**config.mk**
```make
export PLATFORM = ihp-sg13g2
export DESIGN_NAME = instr_fetch
export DESIGN_NICKNAME = d
export VERILOG_FILES = /design/src/rtl/instr_fetch.sv
export SDC_FILE = /design/constraint.sdc
export NUM_CORES = 1
export LEC_CHECK = 0
export BUFFER_PORTS_ARGS = -buffer_cell sg13g2_buf_1
export CORE_ASPECT_RATIO = 0.7
export CORE_MARGIN = 24
export CORE_UTILIZATION = 44
export CTS_BUF_LIST = sg13g2_buf_4 sg13g2_buf_8
export CTS_CLUSTER_SIZE = 5
export DETAILED_ROUTE_END_ITERATION = 6
export PLACE_DENSITY = 0.83
export SLEW_MARGIN = 20
export SYNTH_ARGS = -nofsm -noshare
export SYNTH_HDL_FRONTEND = slang
export SYNTH_SLANG_ARGS = --single-unit
```
**constraint.sdc**
```tcl
create_clock -name clk -period 1.2 [get_ports clk]
set_clock_uncertainty 0.2 [all_clocks]
set_input_delay 0.06 -clock clk [delete_from_list [all_inputs] [get_ports clk]]
set_output_delay 0.06 -clock clk [all_outputs]
set_load 0.01 [all_outputs]
```
**src/rtl/instr_fetch.sv**
```systemverilog
// Fetch stage: reads the word at the current IP, hands it to the decoder over
// valid/ready, and issues exactly one IP update per accepted instruction.
module instr_fetch #(
  parameter int WORD_SIZE  = 16,
  parameter int INSTR_STEP = 1
) (
  input  logic                        clk,
  input  logic                        reset,
  input  logic                        enable,
  input  logic        [WORD_SIZE-1:0] ip,
  output logic                        mem_req,
  output logic        [WORD_SIZE-1:0] mem_addr,
  input  logic                        mem_ack,
  input  logic        [WORD_SIZE-1:0] mem_data,
  output logic        [WORD_SIZE-1:0] instr,
  output logic                        instr_valid,
  input  logic                        instr_ready,
  input  logic                        branch_take,
  input  logic signed [WORD_SIZE-1:0] branch_adj,
  input  logic                        flush,
  output logic                        ip_update,
  output logic signed [WORD_SIZE-1:0] ip_adj
);

  typedef enum logic [1:0] {IDLE, REQ, HOLD, DRAIN} state_t;

  localparam logic signed [WORD_SIZE-1:0] STEP = WORD_SIZE'(INSTR_STEP);

  state_t                 state, state_nxt;
  logic   [WORD_SIZE-1:0] addr_nxt;
  logic   [WORD_SIZE-1:0] instr_nxt;
  logic                   accept;

  // Request and valid flags decode straight from the state register.
  assign mem_req     = (state == REQ);
  assign instr_valid = (state == HOLD);

  // The IP moves on the same edge the word leaves; flush always wins.
  assign accept    = instr_valid && instr_ready && !flush;
  assign ip_update = accept;
  assign ip_adj    = branch_take ? branch_adj : STEP;

  always_ff @(posedge clk or posedge reset) begin
    if (reset) begin
      state    <= IDLE;
      mem_addr <= '0;
      instr    <= '0;
    end else begin
      state    <= state_nxt;
      mem_addr <= addr_nxt;
      instr    <= instr_nxt;
    end
  end

  always_comb begin
    state_nxt = state;
    addr_nxt  = mem_addr;
    instr_nxt = instr;
    case (state)
      IDLE: begin
        if (enable && !flush) begin
          state_nxt = REQ;
          addr_nxt  = ip;
        end
      end
      REQ: begin
        // A read already on the bus cannot be withdrawn, so a flush without
        // the ack must wait for it in DRAIN.
        if (mem_ack) begin
          if (flush) begin
            state_nxt = IDLE;
          end else begin
            state_nxt = HOLD;
            instr_nxt = mem_data;
          end
        end else if (flush) begin
          state_nxt = DRAIN;
        end
      end
      HOLD: begin
        if (flush || instr_ready) state_nxt = IDLE;
      end
      DRAIN: begin
        if (mem_ack) state_nxt = IDLE;
      end
      default: state_nxt = IDLE;
    endcase
  end

endmodule

```
**ihp-sg13g2_excerpts/config.mk**
```make
# Excerpt of ihp-sg13g2/config.mk
# A value set with ?= is a default, which the design's own settings replace.
export DONT_USE_CELLS += \
sg13g2_lgcp_1 \
sg13g2_sighold \
sg13g2_slgcp_1 \
sg13g2_dfrbp_2
export IO_PLACER_V ?= Metal2
export IO_PLACER_H ?= Metal3
export CORE_MARGIN ?= 17.5
export PLACE_DENSITY ?= 0.65
export MIN_ROUTING_LAYER    ?= Metal2
export MAX_ROUTING_LAYER    ?= Metal5
```
**ihp-sg13g2_excerpts/tech.lef**
```lef
# Excerpt of ihp-sg13g2/lef/sg13g2_tech.lef
LAYER Metal1
  TYPE ROUTING ;
  DIRECTION HORIZONTAL ;
  PITCH 0.42 ;
  WIDTH 0.16 ;
END Metal1
LAYER Metal2
  TYPE ROUTING ;
  DIRECTION VERTICAL ;
  PITCH 0.48 ;
  WIDTH 0.20 ;
END Metal2
LAYER Metal3
  TYPE ROUTING ;
  DIRECTION HORIZONTAL ;
  PITCH 0.42 ;
  WIDTH 0.20 ;
END Metal3
LAYER Metal4
  TYPE ROUTING ;
  DIRECTION VERTICAL ;
  PITCH 0.48 ;
  WIDTH 0.20 ;
END Metal4
LAYER Metal5
  TYPE ROUTING ;
  DIRECTION HORIZONTAL ;
  PITCH 0.42 ;
  WIDTH 0.20 ;
END Metal5
# Excerpt of ihp-sg13g2/lef/sg13g2_stdcell.lef
SITE CoreSite
  CLASS CORE ;
  SIZE 0.48 BY 3.78 ;
END CoreSite
```
**ihp-sg13g2_excerpts/setRC.tcl**
```tcl
# Excerpt of ihp-sg13g2/setRC.tcl
# Resistance in kohm and capacitance in pF, per um of wire. Final timing uses extracted values instead.
set_layer_rc -layer Metal2 -resistance 2.53519E-03 -capacitance 1.69121E-04
set_layer_rc -layer Metal3 -resistance 1.54329E-03 -capacitance 1.82832E-04
set_layer_rc -layer Metal4 -resistance 6.31424E-04 -capacitance 1.66454E-04
set_layer_rc -layer Metal5 -resistance 6.84051E-04 -capacitance 8.57431E-05
set_wire_rc -signal -resistance 2.07259E-03 -capacitance 1.73072E-04
set_wire_rc -clock -resistance 2.48603E-03 -capacitance 1.44812E-04
```
**ihp-sg13g2_excerpts/cells.lib**
```liberty
/* Parts of the Liberty data used for synthesis and timing (excerpt, values as in the source). It
   holds, for a selection of cell families, the type with the most instances after synthesis of the
   first run. Some cells of the worst setup path after synthesis of the first run are included.
   Delay tables are given for some arcs of that path, cut to the rows and columns near its slews and
   loads. Of an arc's conditions, only those that set its delay on the path are kept. Further tables
   are examples, with their first few index points only. Everything else is left out. */
/* ihp-sg13g2/lib/sg13g2_stdcell_typ_1p20V_25C.lib */
library (sg13g2_stdcell_typ_1p20V_25C) {
  delay_model : table_lookup;
  capacitive_load_unit (1,pf);
  leakage_power_unit : "1pW";
  time_unit : "1ns";
  voltage_unit : "1V";
  nom_temperature : 25;
  nom_voltage : 1.2;
  operating_conditions (sg13g2_stdcell_typ_1p20V_25C) {
    process : 1;
    temperature : 25;
    voltage : 1.2;
  }
  power_lut_template (POWER_7x7ds1) {
    variable_1 : input_transition_time;
    variable_2 : total_output_net_capacitance;
  }
  lu_table_template (TIMING_DELAY_7x7ds1) {
    variable_1 : input_net_transition;
    variable_2 : total_output_net_capacitance;
  }
  power_lut_template (passive_POWER_7x1ds1) {
    variable_1 : input_transition_time;
  }
  cell (sg13g2_and2_1) {
    area : 9.072;
    cell_leakage_power : 137.61;
    pin (X) {
      direction : "output";
      function : "(A*B)";
    }
    pin (A) {
      direction : "input";
      capacitance : 0.00254256;
    }
    pin (B) {
      direction : "input";
      capacitance : 0.00253612;
    }
  }
  cell (sg13g2_and3_1) {
    area : 12.7008;
    pin (X) {
      direction : "output";
      function : "(A*B*C)";
      timing () {
        related_pin : "C";
        timing_sense : positive_unate;
        timing_type : combinational;
        cell_rise (TIMING_DELAY_7x7ds1) {
          index_1 ("0.0186, 0.0966");
          index_2 ("0.001, 0.0234");
          values ( \
            "0.102966, 0.178324", \
            "0.132, 0.208011" \
          );
        }
      }
    }
    pin (A) {
      direction : "input";
      capacitance : 0.00253572;
    }
    pin (B) {
      direction : "input";
      capacitance : 0.00251441;
    }
    pin (C) {
      direction : "input";
      capacitance : 0.00252248;
    }
  }
  cell (sg13g2_buf_8) {
    area : 23.5872;
    pin (X) {
      direction : "output";
      function : "A";
      timing () {
        related_pin : "A";
        timing_sense : positive_unate;
        timing_type : combinational;
        cell_rise (TIMING_DELAY_7x7ds1) {
          index_1 ("0.0186, 0.0966, 0.174");
          index_2 ("0.001, 0.1872, 0.312");
          values ( \
            "0.0558704, 0.128711, 0.172578", \
            "0.0936785, 0.167695, 0.211413", \
            "0.118276, 0.194256, 0.23788" \
          );
        }
      }
    }
    pin (A) {
      direction : "input";
      capacitance : 0.00856578;
    }
  }
  cell (sg13g2_dfrbpq_1) {
    area : 48.9888;
    cell_leakage_power : 510.516;
    pin (Q) {
      direction : "output";
      function : "IQ";
      timing () {
        related_pin : "CLK";
        timing_sense : non_unate;
        timing_type : rising_edge;
        cell_fall (TIMING_DELAY_7x7ds1) {
          index_1 ("0.0186, 0.0966");
          index_2 ("0.001, 0.0234");
          values ( \
            "0.154285, 0.209118", \
            "0.191894, 0.246853" \
          );
        }
      }
    }
    pin (CLK) {
      direction : "input";
      capacitance : 0.00276968;
      internal_power () {
        rise_power (passive_POWER_7x1ds1) {
          index_1 ("0.0186, 0.0966");
          values ( \
            "0.0110468, 0.0106605" \
          );
        }
      }
    }
    pin (D) {
      direction : "input";
      capacitance : 0.00141962;
    }
    pin (RESET_B) {
      direction : "input";
      capacitance : 0.00508666;
    }
    ff (IQ,IQN) {
      clear : "RESET_B'";
      clocked_on : "CLK";
      next_state : "D";
    }
  }
  cell (sg13g2_mux2_1) {
    area : 18.144;
    cell_leakage_power : 246.339;
    pin (X) {
      direction : "output";
      function : "(!S*A0)+(S*A1)";
      timing () {
        related_pin : "S";
        timing_sense : negative_unate;
        timing_type : combinational;
        when : "(A0 * !A1)";
        cell_fall (TIMING_DELAY_7x7ds1) {
          index_1 ("0.0186, 0.0966");
          index_2 ("0.001, 0.0234");
          values ( \
            "0.138607, 0.204684", \
            "0.171992, 0.237997" \
          );
        }
      }
      internal_power () {
        related_pin : "S";
        rise_power (POWER_7x7ds1) {
          index_1 ("0.0186, 0.0966");
          index_2 ("0.001, 0.0234");
          values ( \
            "0.00907677, 0.00945737", \
            "0.00898543, 0.00934673" \
          );
        }
      }
    }
    pin (A0) {
      direction : "input";
      capacitance : 0.00278055;
    }
    pin (A1) {
      direction : "input";
      capacitance : 0.00288461;
    }
    pin (S) {
      direction : "input";
      capacitance : 0.00505031;
    }
  }
  cell (sg13g2_nor2_2) {
    area : 10.8864;
    pin (Y) {
      direction : "output";
      function : "!(A+B)";
      timing () {
        related_pin : "A";
        timing_sense : negative_unate;
        timing_type : combinational;
        cell_rise (TIMING_DELAY_7x7ds1) {
          index_1 ("0.0186, 0.0966");
          index_2 ("0.001, 0.0234");
          values ( \
            "0.0393946, 0.106203", \
            "0.0627281, 0.136898" \
          );
        }
      }
    }
    pin (A) {
      direction : "input";
      capacitance : 0.00580332;
    }
    pin (B) {
      direction : "input";
      capacitance : 0.00560432;
    }
  }
  cell (sg13g2_nor2b_1) {
    area : 9.072;
    cell_leakage_power : 130.258;
    pin (Y) {
      direction : "output";
      function : "!(A+!B_N)";
    }
    pin (A) {
      direction : "input";
      capacitance : 0.00292348;
    }
    pin (B_N) {
      direction : "input";
      capacitance : 0.00226593;
    }
  }
}
```
The excerpt's cells in the synthesized netlist of the first run

Cells by type:

| cell type                    | number | total area (sq um) |
|---|---|---|
| dfrbpq_1                     | 34     | 1,665.6 |
| mux2_1                       | 32     | 580.6 |
| and2_1                       | 16     | 145.2 |
| nor2b_1                      | 4      | 36.3 |
| buf_8                        | 3      | 70.8 |
| and3_1                       | 1      | 12.7 |
| nor2_2                       | 1      | 10.9 |
| types not in the excerpt (8) | 10     | 94.3 |
| total                        | 101    | 2,616.4 |

Cell delays on the worst setup path before layout of the first run

Ideal clock, no wire load.

Path kind: reg-to-reg
Launch clock arrival: 0.0000 ns

Arc by arc:

| cell type | pins     | edge in and out | input transition (ns) | load (pF) | arc delay (ns) |
|---|---|---|---|---|---|
| dfrbpq_1  | CLK to Q | rise to fall    | 0.0000                | 0.0142    | 0.1776 |
| nor2_2    | A to Y   | fall to rise    | 0.0524                | 0.0057    | 0.0642 |
| and3_1    | C to X   | rise to rise    | 0.0445                | 0.0087    | 0.1386 |
| buf_8     | A to X   | rise to rise    | 0.0544                | 0.0444    | 0.0903 |
| buf_8     | A to X   | rise to rise    | 0.0368                | 0.0481    | 0.0832 |
| mux2_1    | S to X   | rise to fall    | 0.0379                | 0.0014    | 0.1481 |

Arrival: 0.7020 ns
Data required time: 0.8782 ns
Path slack: 0.1762 ns

==> impl_metrics.toml, run 1 <==
[die]
chipHeight_um = 112.5
dieArea_mm2 = 0.01577
core_mm2 = 0.005574
taps = 0
initial_core_util_pct = 46.94
rows = 16
die_x_um = 140.2
io_pins = 106

[global_route]
overflow = 0
grt_pass1_wl_um = 10890
grt_max_degree = 9
grt_antenna_before_repair = 0
grt_usage_pct = 6.676
grt_pass1_vias = 1406

[sta]
hold_viol = 0
finalSetupTns_ns = 0
max_freq_ghz = 0.8716
rsz0062_at_grt = "false"
finalCritPeriodShare_pct = 95.61
slew_viol_final = 0
max_slew_margin_pct = 91.79
drv_fanout = 0
worstMarginPinSlew_ns = 0.2058
setup_viol = 0
period_needed_ns = 1.147

[cells_and_area]
fillCellCount = 225
antenna_cells = 0
syn2layout_area_growth_pct = 59.50
utilization_pct = 74.87
drive_gt1_share_pct = 5.639
regArea_mm2 = 0.001666
multi_input_area_um2 = 852.8
nets = 317

[hold_path]
hp-class = "input pin to asynchronous set/reset pin"

[drt]
vias = 1266
routed_via_density = 4.759
drtIter0Drc = 48
post-route-drc-count = 0
drtAntennaViolNets = 0
routedWlPerCell_um = 28.92
wl_um = 7692
first_pass_iters = 4

[setup_path]
worst-path-max-fanout = 2
cp-start-kind = "input pin"
end_kind = "flip-flop"
cp.arrival_ns = 1.04
worstPathRequired_ns = 1.10
criticalPathCategory = "input pin to flip-flop"

[clock_tree]
clk_pin_slew_ns = 0.04
numCtsBuffers = 9
root_buffer = "buf_4"
clk_latency_ns = 0.21
clock_path_buffers = 2
cts_tree = "done"
cts-resized-gates = 0
clkSinkCount = 34
cts_max_level = 3

[logic_synthesis]
synth_area_mm2 = 0.002616
netlist-cell-type-count = 15
avgSynthCellArea_um2 = 25.90
netlist.area_leader.share_pct = 63.66
yosysTopAreaCell = "dfrbpq_1"
synth.top_cells.by_area = "dfrbpq_1, mux2_1, and2_1"
ys_warn_count = 1
syn_nets = 156
synth_cells = 101
seq_area_frac_synth_pct = 63.66
ys_ff_latch = 34

[job]
max_cap_violations = 0

[placed_design]
dpl.hpwl_um = 6077
place.port_buffers = 105
gp_congestion = 0.6438

[power]
power_density_mw_per_mm2 = 853.8
vdd_ir_drop_max_v = 0.006562
p_leak_nw = 126.1

[status]
status = "finished, final reports clean"
synthesized netlist by cell type, drive strengths merged:
cell     n
mux2    32
dfrbpq  34
buf      5
and2    16
nor2b    4
nor2     2
nand3b   2
nand2    1
inv      1
nand2b   2
and3     1
o21ai    1
through the flow:
step / setup slack [ns] / power [mW] / hold WS, ns / instance area, um2 / std cells
floorplan: 0.1425 / 2.574 / -0.01087 / 2616 / 101
global placement: 0.08629 / 2.927 / 0.04907 / 3422 / 215
detailed placement: 0.07219 / 2.959 / 0.05041 / 3422 / 215
CTS: 0.05662 / 3.583 / 0.008346 / 4173 / 266
global route: 0.002983 / 3.728 / 0.01764 / 4173 / 266
finish: 0.05265 / 3.563 / 0.009640 / 4173 / 266
layout by cell type (no fill, tap or decap):
master / n
and2_1: 16
and3_1: 1
buf_1: 114
buf_2: 2
buf_4: 11
buf_8: 1
dfrbpq_1: 34
dlygate4sd3_1: 36
inv_1: 7
mux2_1: 32
nand2_1: 1
nand2b_1: 2
nand3b_1: 2
nor2_1: 1
nor2_2: 1
nor2b_1: 4
o21ai_1: 1
flip-flops by register name, summed over array words and instances (netlist names):
signal	count
instr	16
state	2
mem_addr	16
cells by family (layout without fill, tap and decap cells):
logic type,Yosys count,after routing,synth area share [%]
mux,32,32,22.19
buf+inv,6,171,3.745
compound gates,1,1,0.3467
flops,34,34,63.66
simple gates,28,28,10.06
power breakdown:
group	internal, mW	switching (mW)	total, mW
clock	0.289	0.263	0.553
combinational	0.448	0.355	0.803
sequential	2.07	0.140	2.21
total	2.80	0.758	3.56
final cells by class:
cell class | count | share of cell area [%]
multi-input combinational | 61 | 20.43
clock buffer | 9 | 3.130
timing repair buffer | 155 | 35.61
inverter | 1 | 0.1304
clock inverter | 6 | 0.7826
sequential | 34 | 39.91
final timing paths:
kind,slack (ns),to,depth (start not counted),startpoint
max,0.05,state[1],6,instr_ready
min,0.01,instr[15],2,reset
max reg2reg,0.06,instr[4],4,state[1]
min reg2reg,0.12,mem_addr[7],1,mem_addr[7]
max in group asynchronous,0.54,mem_addr[1],4,reset
min in group clk,0.03,state[0],4,enable
what timing repair did:
action / in CTS / in global routing
setup buffers: 0 / 0
hold buffers: 36 / 0
hold endpoints to repair: 34 / 0
critical path: stages:
cell	delay, ns
dlygate4sd3_1	0.36
buf_1	0.07
nor2_1	0.07
dlygate4sd3_1	0.39
nand2_1	0.05
nand3b_1	0.05
routing by layer:
metal	routed length (um)	share of wire, %	track usage (%)
Metal5	0	0	0
Metal4	51	0.66	0
Metal3	3678	48	11.33
Metal2	3962	52	15.92
Note: power is estimated with default switching activity, not from simulation.
==> run 2: changes to the inputs <==
- PLACE_DENSITY: 0.83 -> 0.9
- TNS_END_PERCENT: unset -> 100
==> run 2 against run 1 <==
Total power rose by 0.67%. Die area unchanged. Clock-buffer cell count unchanged. Clock power up 2%. Via count grew 8.4%. First-iteration DRC count increased by 140%. Highest routed layer unchanged.
==> impl_metrics.toml, run 2 (synthesized netlist as in run 1, its figures left out) <==
[clock_tree]
clk_latency_ns = 0.21
numCtsBuffers = 9
hold_buffers = 38
cts_setup_buffers = 0
cts_max_level = 3
clkSinkCount = 34
root_buffer = "buf_4"
cts-resized-gates = 0
clk_pin_slew_ns = 0.04
clock_path_buffers = 2
cts_tree = "done"

[drt]
routedWlPerCell_um = 30.13
drtAntennaViolNets = 0
wl_um = 8105
first_pass_iters = 4
vias = 1372
post-route-drc-count = 0
drtIter0Drc = 117
routed_via_density = 5.100

[status]
status = "finished, final reports clean"

[cells_and_area]
fin_area_mm2 = 0.004231
largest_registers = "instr (16), mem_addr (16), state (2)"
final_common_cell = "buf_1"
regArea_mm2 = 0.001666
multi_input_area_um2 = 852.8
final_cell_mix = "buf_1, dlygate4sd3_1, dfrbpq_1"
fillCellCount = 220
drive_gt1_share_pct = 5.576
antenna_cells = 0
nets = 320
instances_no_fill = 269
syn2layout_area_growth_pct = 61.72

[setup_path]
worst-path-buf-inv = 3
critPathTopFamily = "buffers and inverters"
criticalPathCategory = "input pin to flip-flop"
worstPathCellList = "dlygate4sd3_1, buf_1, nor2_1, dlygate4sd3_1, nand2_1, nand3b_1"
worst-path-max-fanout = 2
slowest_delay_ns = 0.38
cpMaxStageDelayCell = "dlygate4sd3_1"
end_kind = "flip-flop"
cp_common_cell = "dlygate4sd3_1"
worstPathRequired_ns = 1.09
cp-start-kind = "input pin"
r2r_slack_ns = 0.05
cp.arrival_ns = 1.06

[die]
chipHeight_um = 112.5
dieArea_mm2 = 0.01577
io_pins = 106
rows = 16
taps = 0
initial_core_util_pct = 46.94
die_x_um = 140.2
core_mm2 = 0.005574

[power]
vdd_ir_drop_max_v = 0.007793
power_density_mw_per_mm2 = 847.8
p_leak_nw = 123.7

[hold_path]
hp-class = "input pin to flip-flop"

[placed_design]
postPlaceCellArea_mm2 = 0.003447
place.port_buffers = 105
gp_congestion = 0.5736
dpl.hpwl_um = 5891
place_inst = 216

[sta]
max_slew_margin_pct = 91.93
setup_viol = 0
finalCritPeriodShare_pct = 97.48
drv_fanout = 0
max_freq_ghz = 0.8549
rsz0062_at_grt = "false"
hold_viol = 0
slew_viol_final = 0
finalSetupTns_ns = 0
period_needed_ns = 1.170
worstMarginPinSlew_ns = 0.2022

[job]
max_cap_violations = 0

[global_route]
overflow = 0
grt_usage_pct = 7.049
grt_max_degree = 9
grt_pass1_vias = 1489
grt_pass1_wl_um = 11620
grt_antenna_before_repair = 0
run 2: cell types whose count changed in the layout (fill, tap and decap cells not counted):
cell,previous run,this run
buf_1,114,115
buf_4,11,9
buf_8,1,3
dlygate4sd3_1,36,38
run 2: worst paths after layout:
path | endpoint | depth (start not counted) | from
min reg2reg | mem_addr[13] | 1 | mem_addr[13]
max in group asynchronous | mem_addr[12] | 5 | reset
max reg2reg | instr[11] | 4 | state[1]
min | state[0] | 5 | flush
max | state[1] | 6 | instr_ready
min in group asynchronous | mem_addr[4] | 3 | reset
run 2: through the flow:
| stage | worst slack, ns | util (%) | total power [mW] | hold WS [ns] |
|---|---|---|---|---|
| after floorplan | 0.1425 | - | 2.574 | -0.01087 |
| after CTS | 0.04451 | 75.91 | 3.581 | 0.02053 |
| after detailed placement | 0.05622 | 61.85 | 2.952 | 0.05333 |
| final | 0.03029 | 75.91 | 3.587 | 0.03710 |
| after global placement | 0.09371 | 61.85 | 2.932 | 0.04876 |
| after global routing | 0.0003171 | 75.91 | 3.756 | 0.05786 |
run 2: cell type report:
cell class                 instances  area share, %
sequential                        34          39.37
timing repair buffer             158          36.49
multi-input combinational         61          20.15
clock buffer                       9          3.087
clock inverter                     6         0.7719
inverter                           1         0.1286
run 2: routing by layer:
layer / share of wire [%] / wire (um) / track usage (%)
Metal2: 54 / 4401 / 18.08
Metal3: 43 / 3473 / 10.81
Metal4: 2.8 / 230 / 0.2694
Metal5: 0 / 0 / 0
run 2: report_power, final:
part	internal, mW	total [mW]	switching [mW]
Sequential	2.07	2.20	0.133
Clock	0.289	0.562	0.272
Combinational	0.457	0.826	0.368
run 2: worst reg2reg max path: cells and delay by family (launching register included):
kind / cells / stage delay (ns)
flops: 1 / 0.21
simple gates: 2 / 0.32
buf+inv: 1 / 0.14
mux: 1 / 0.17
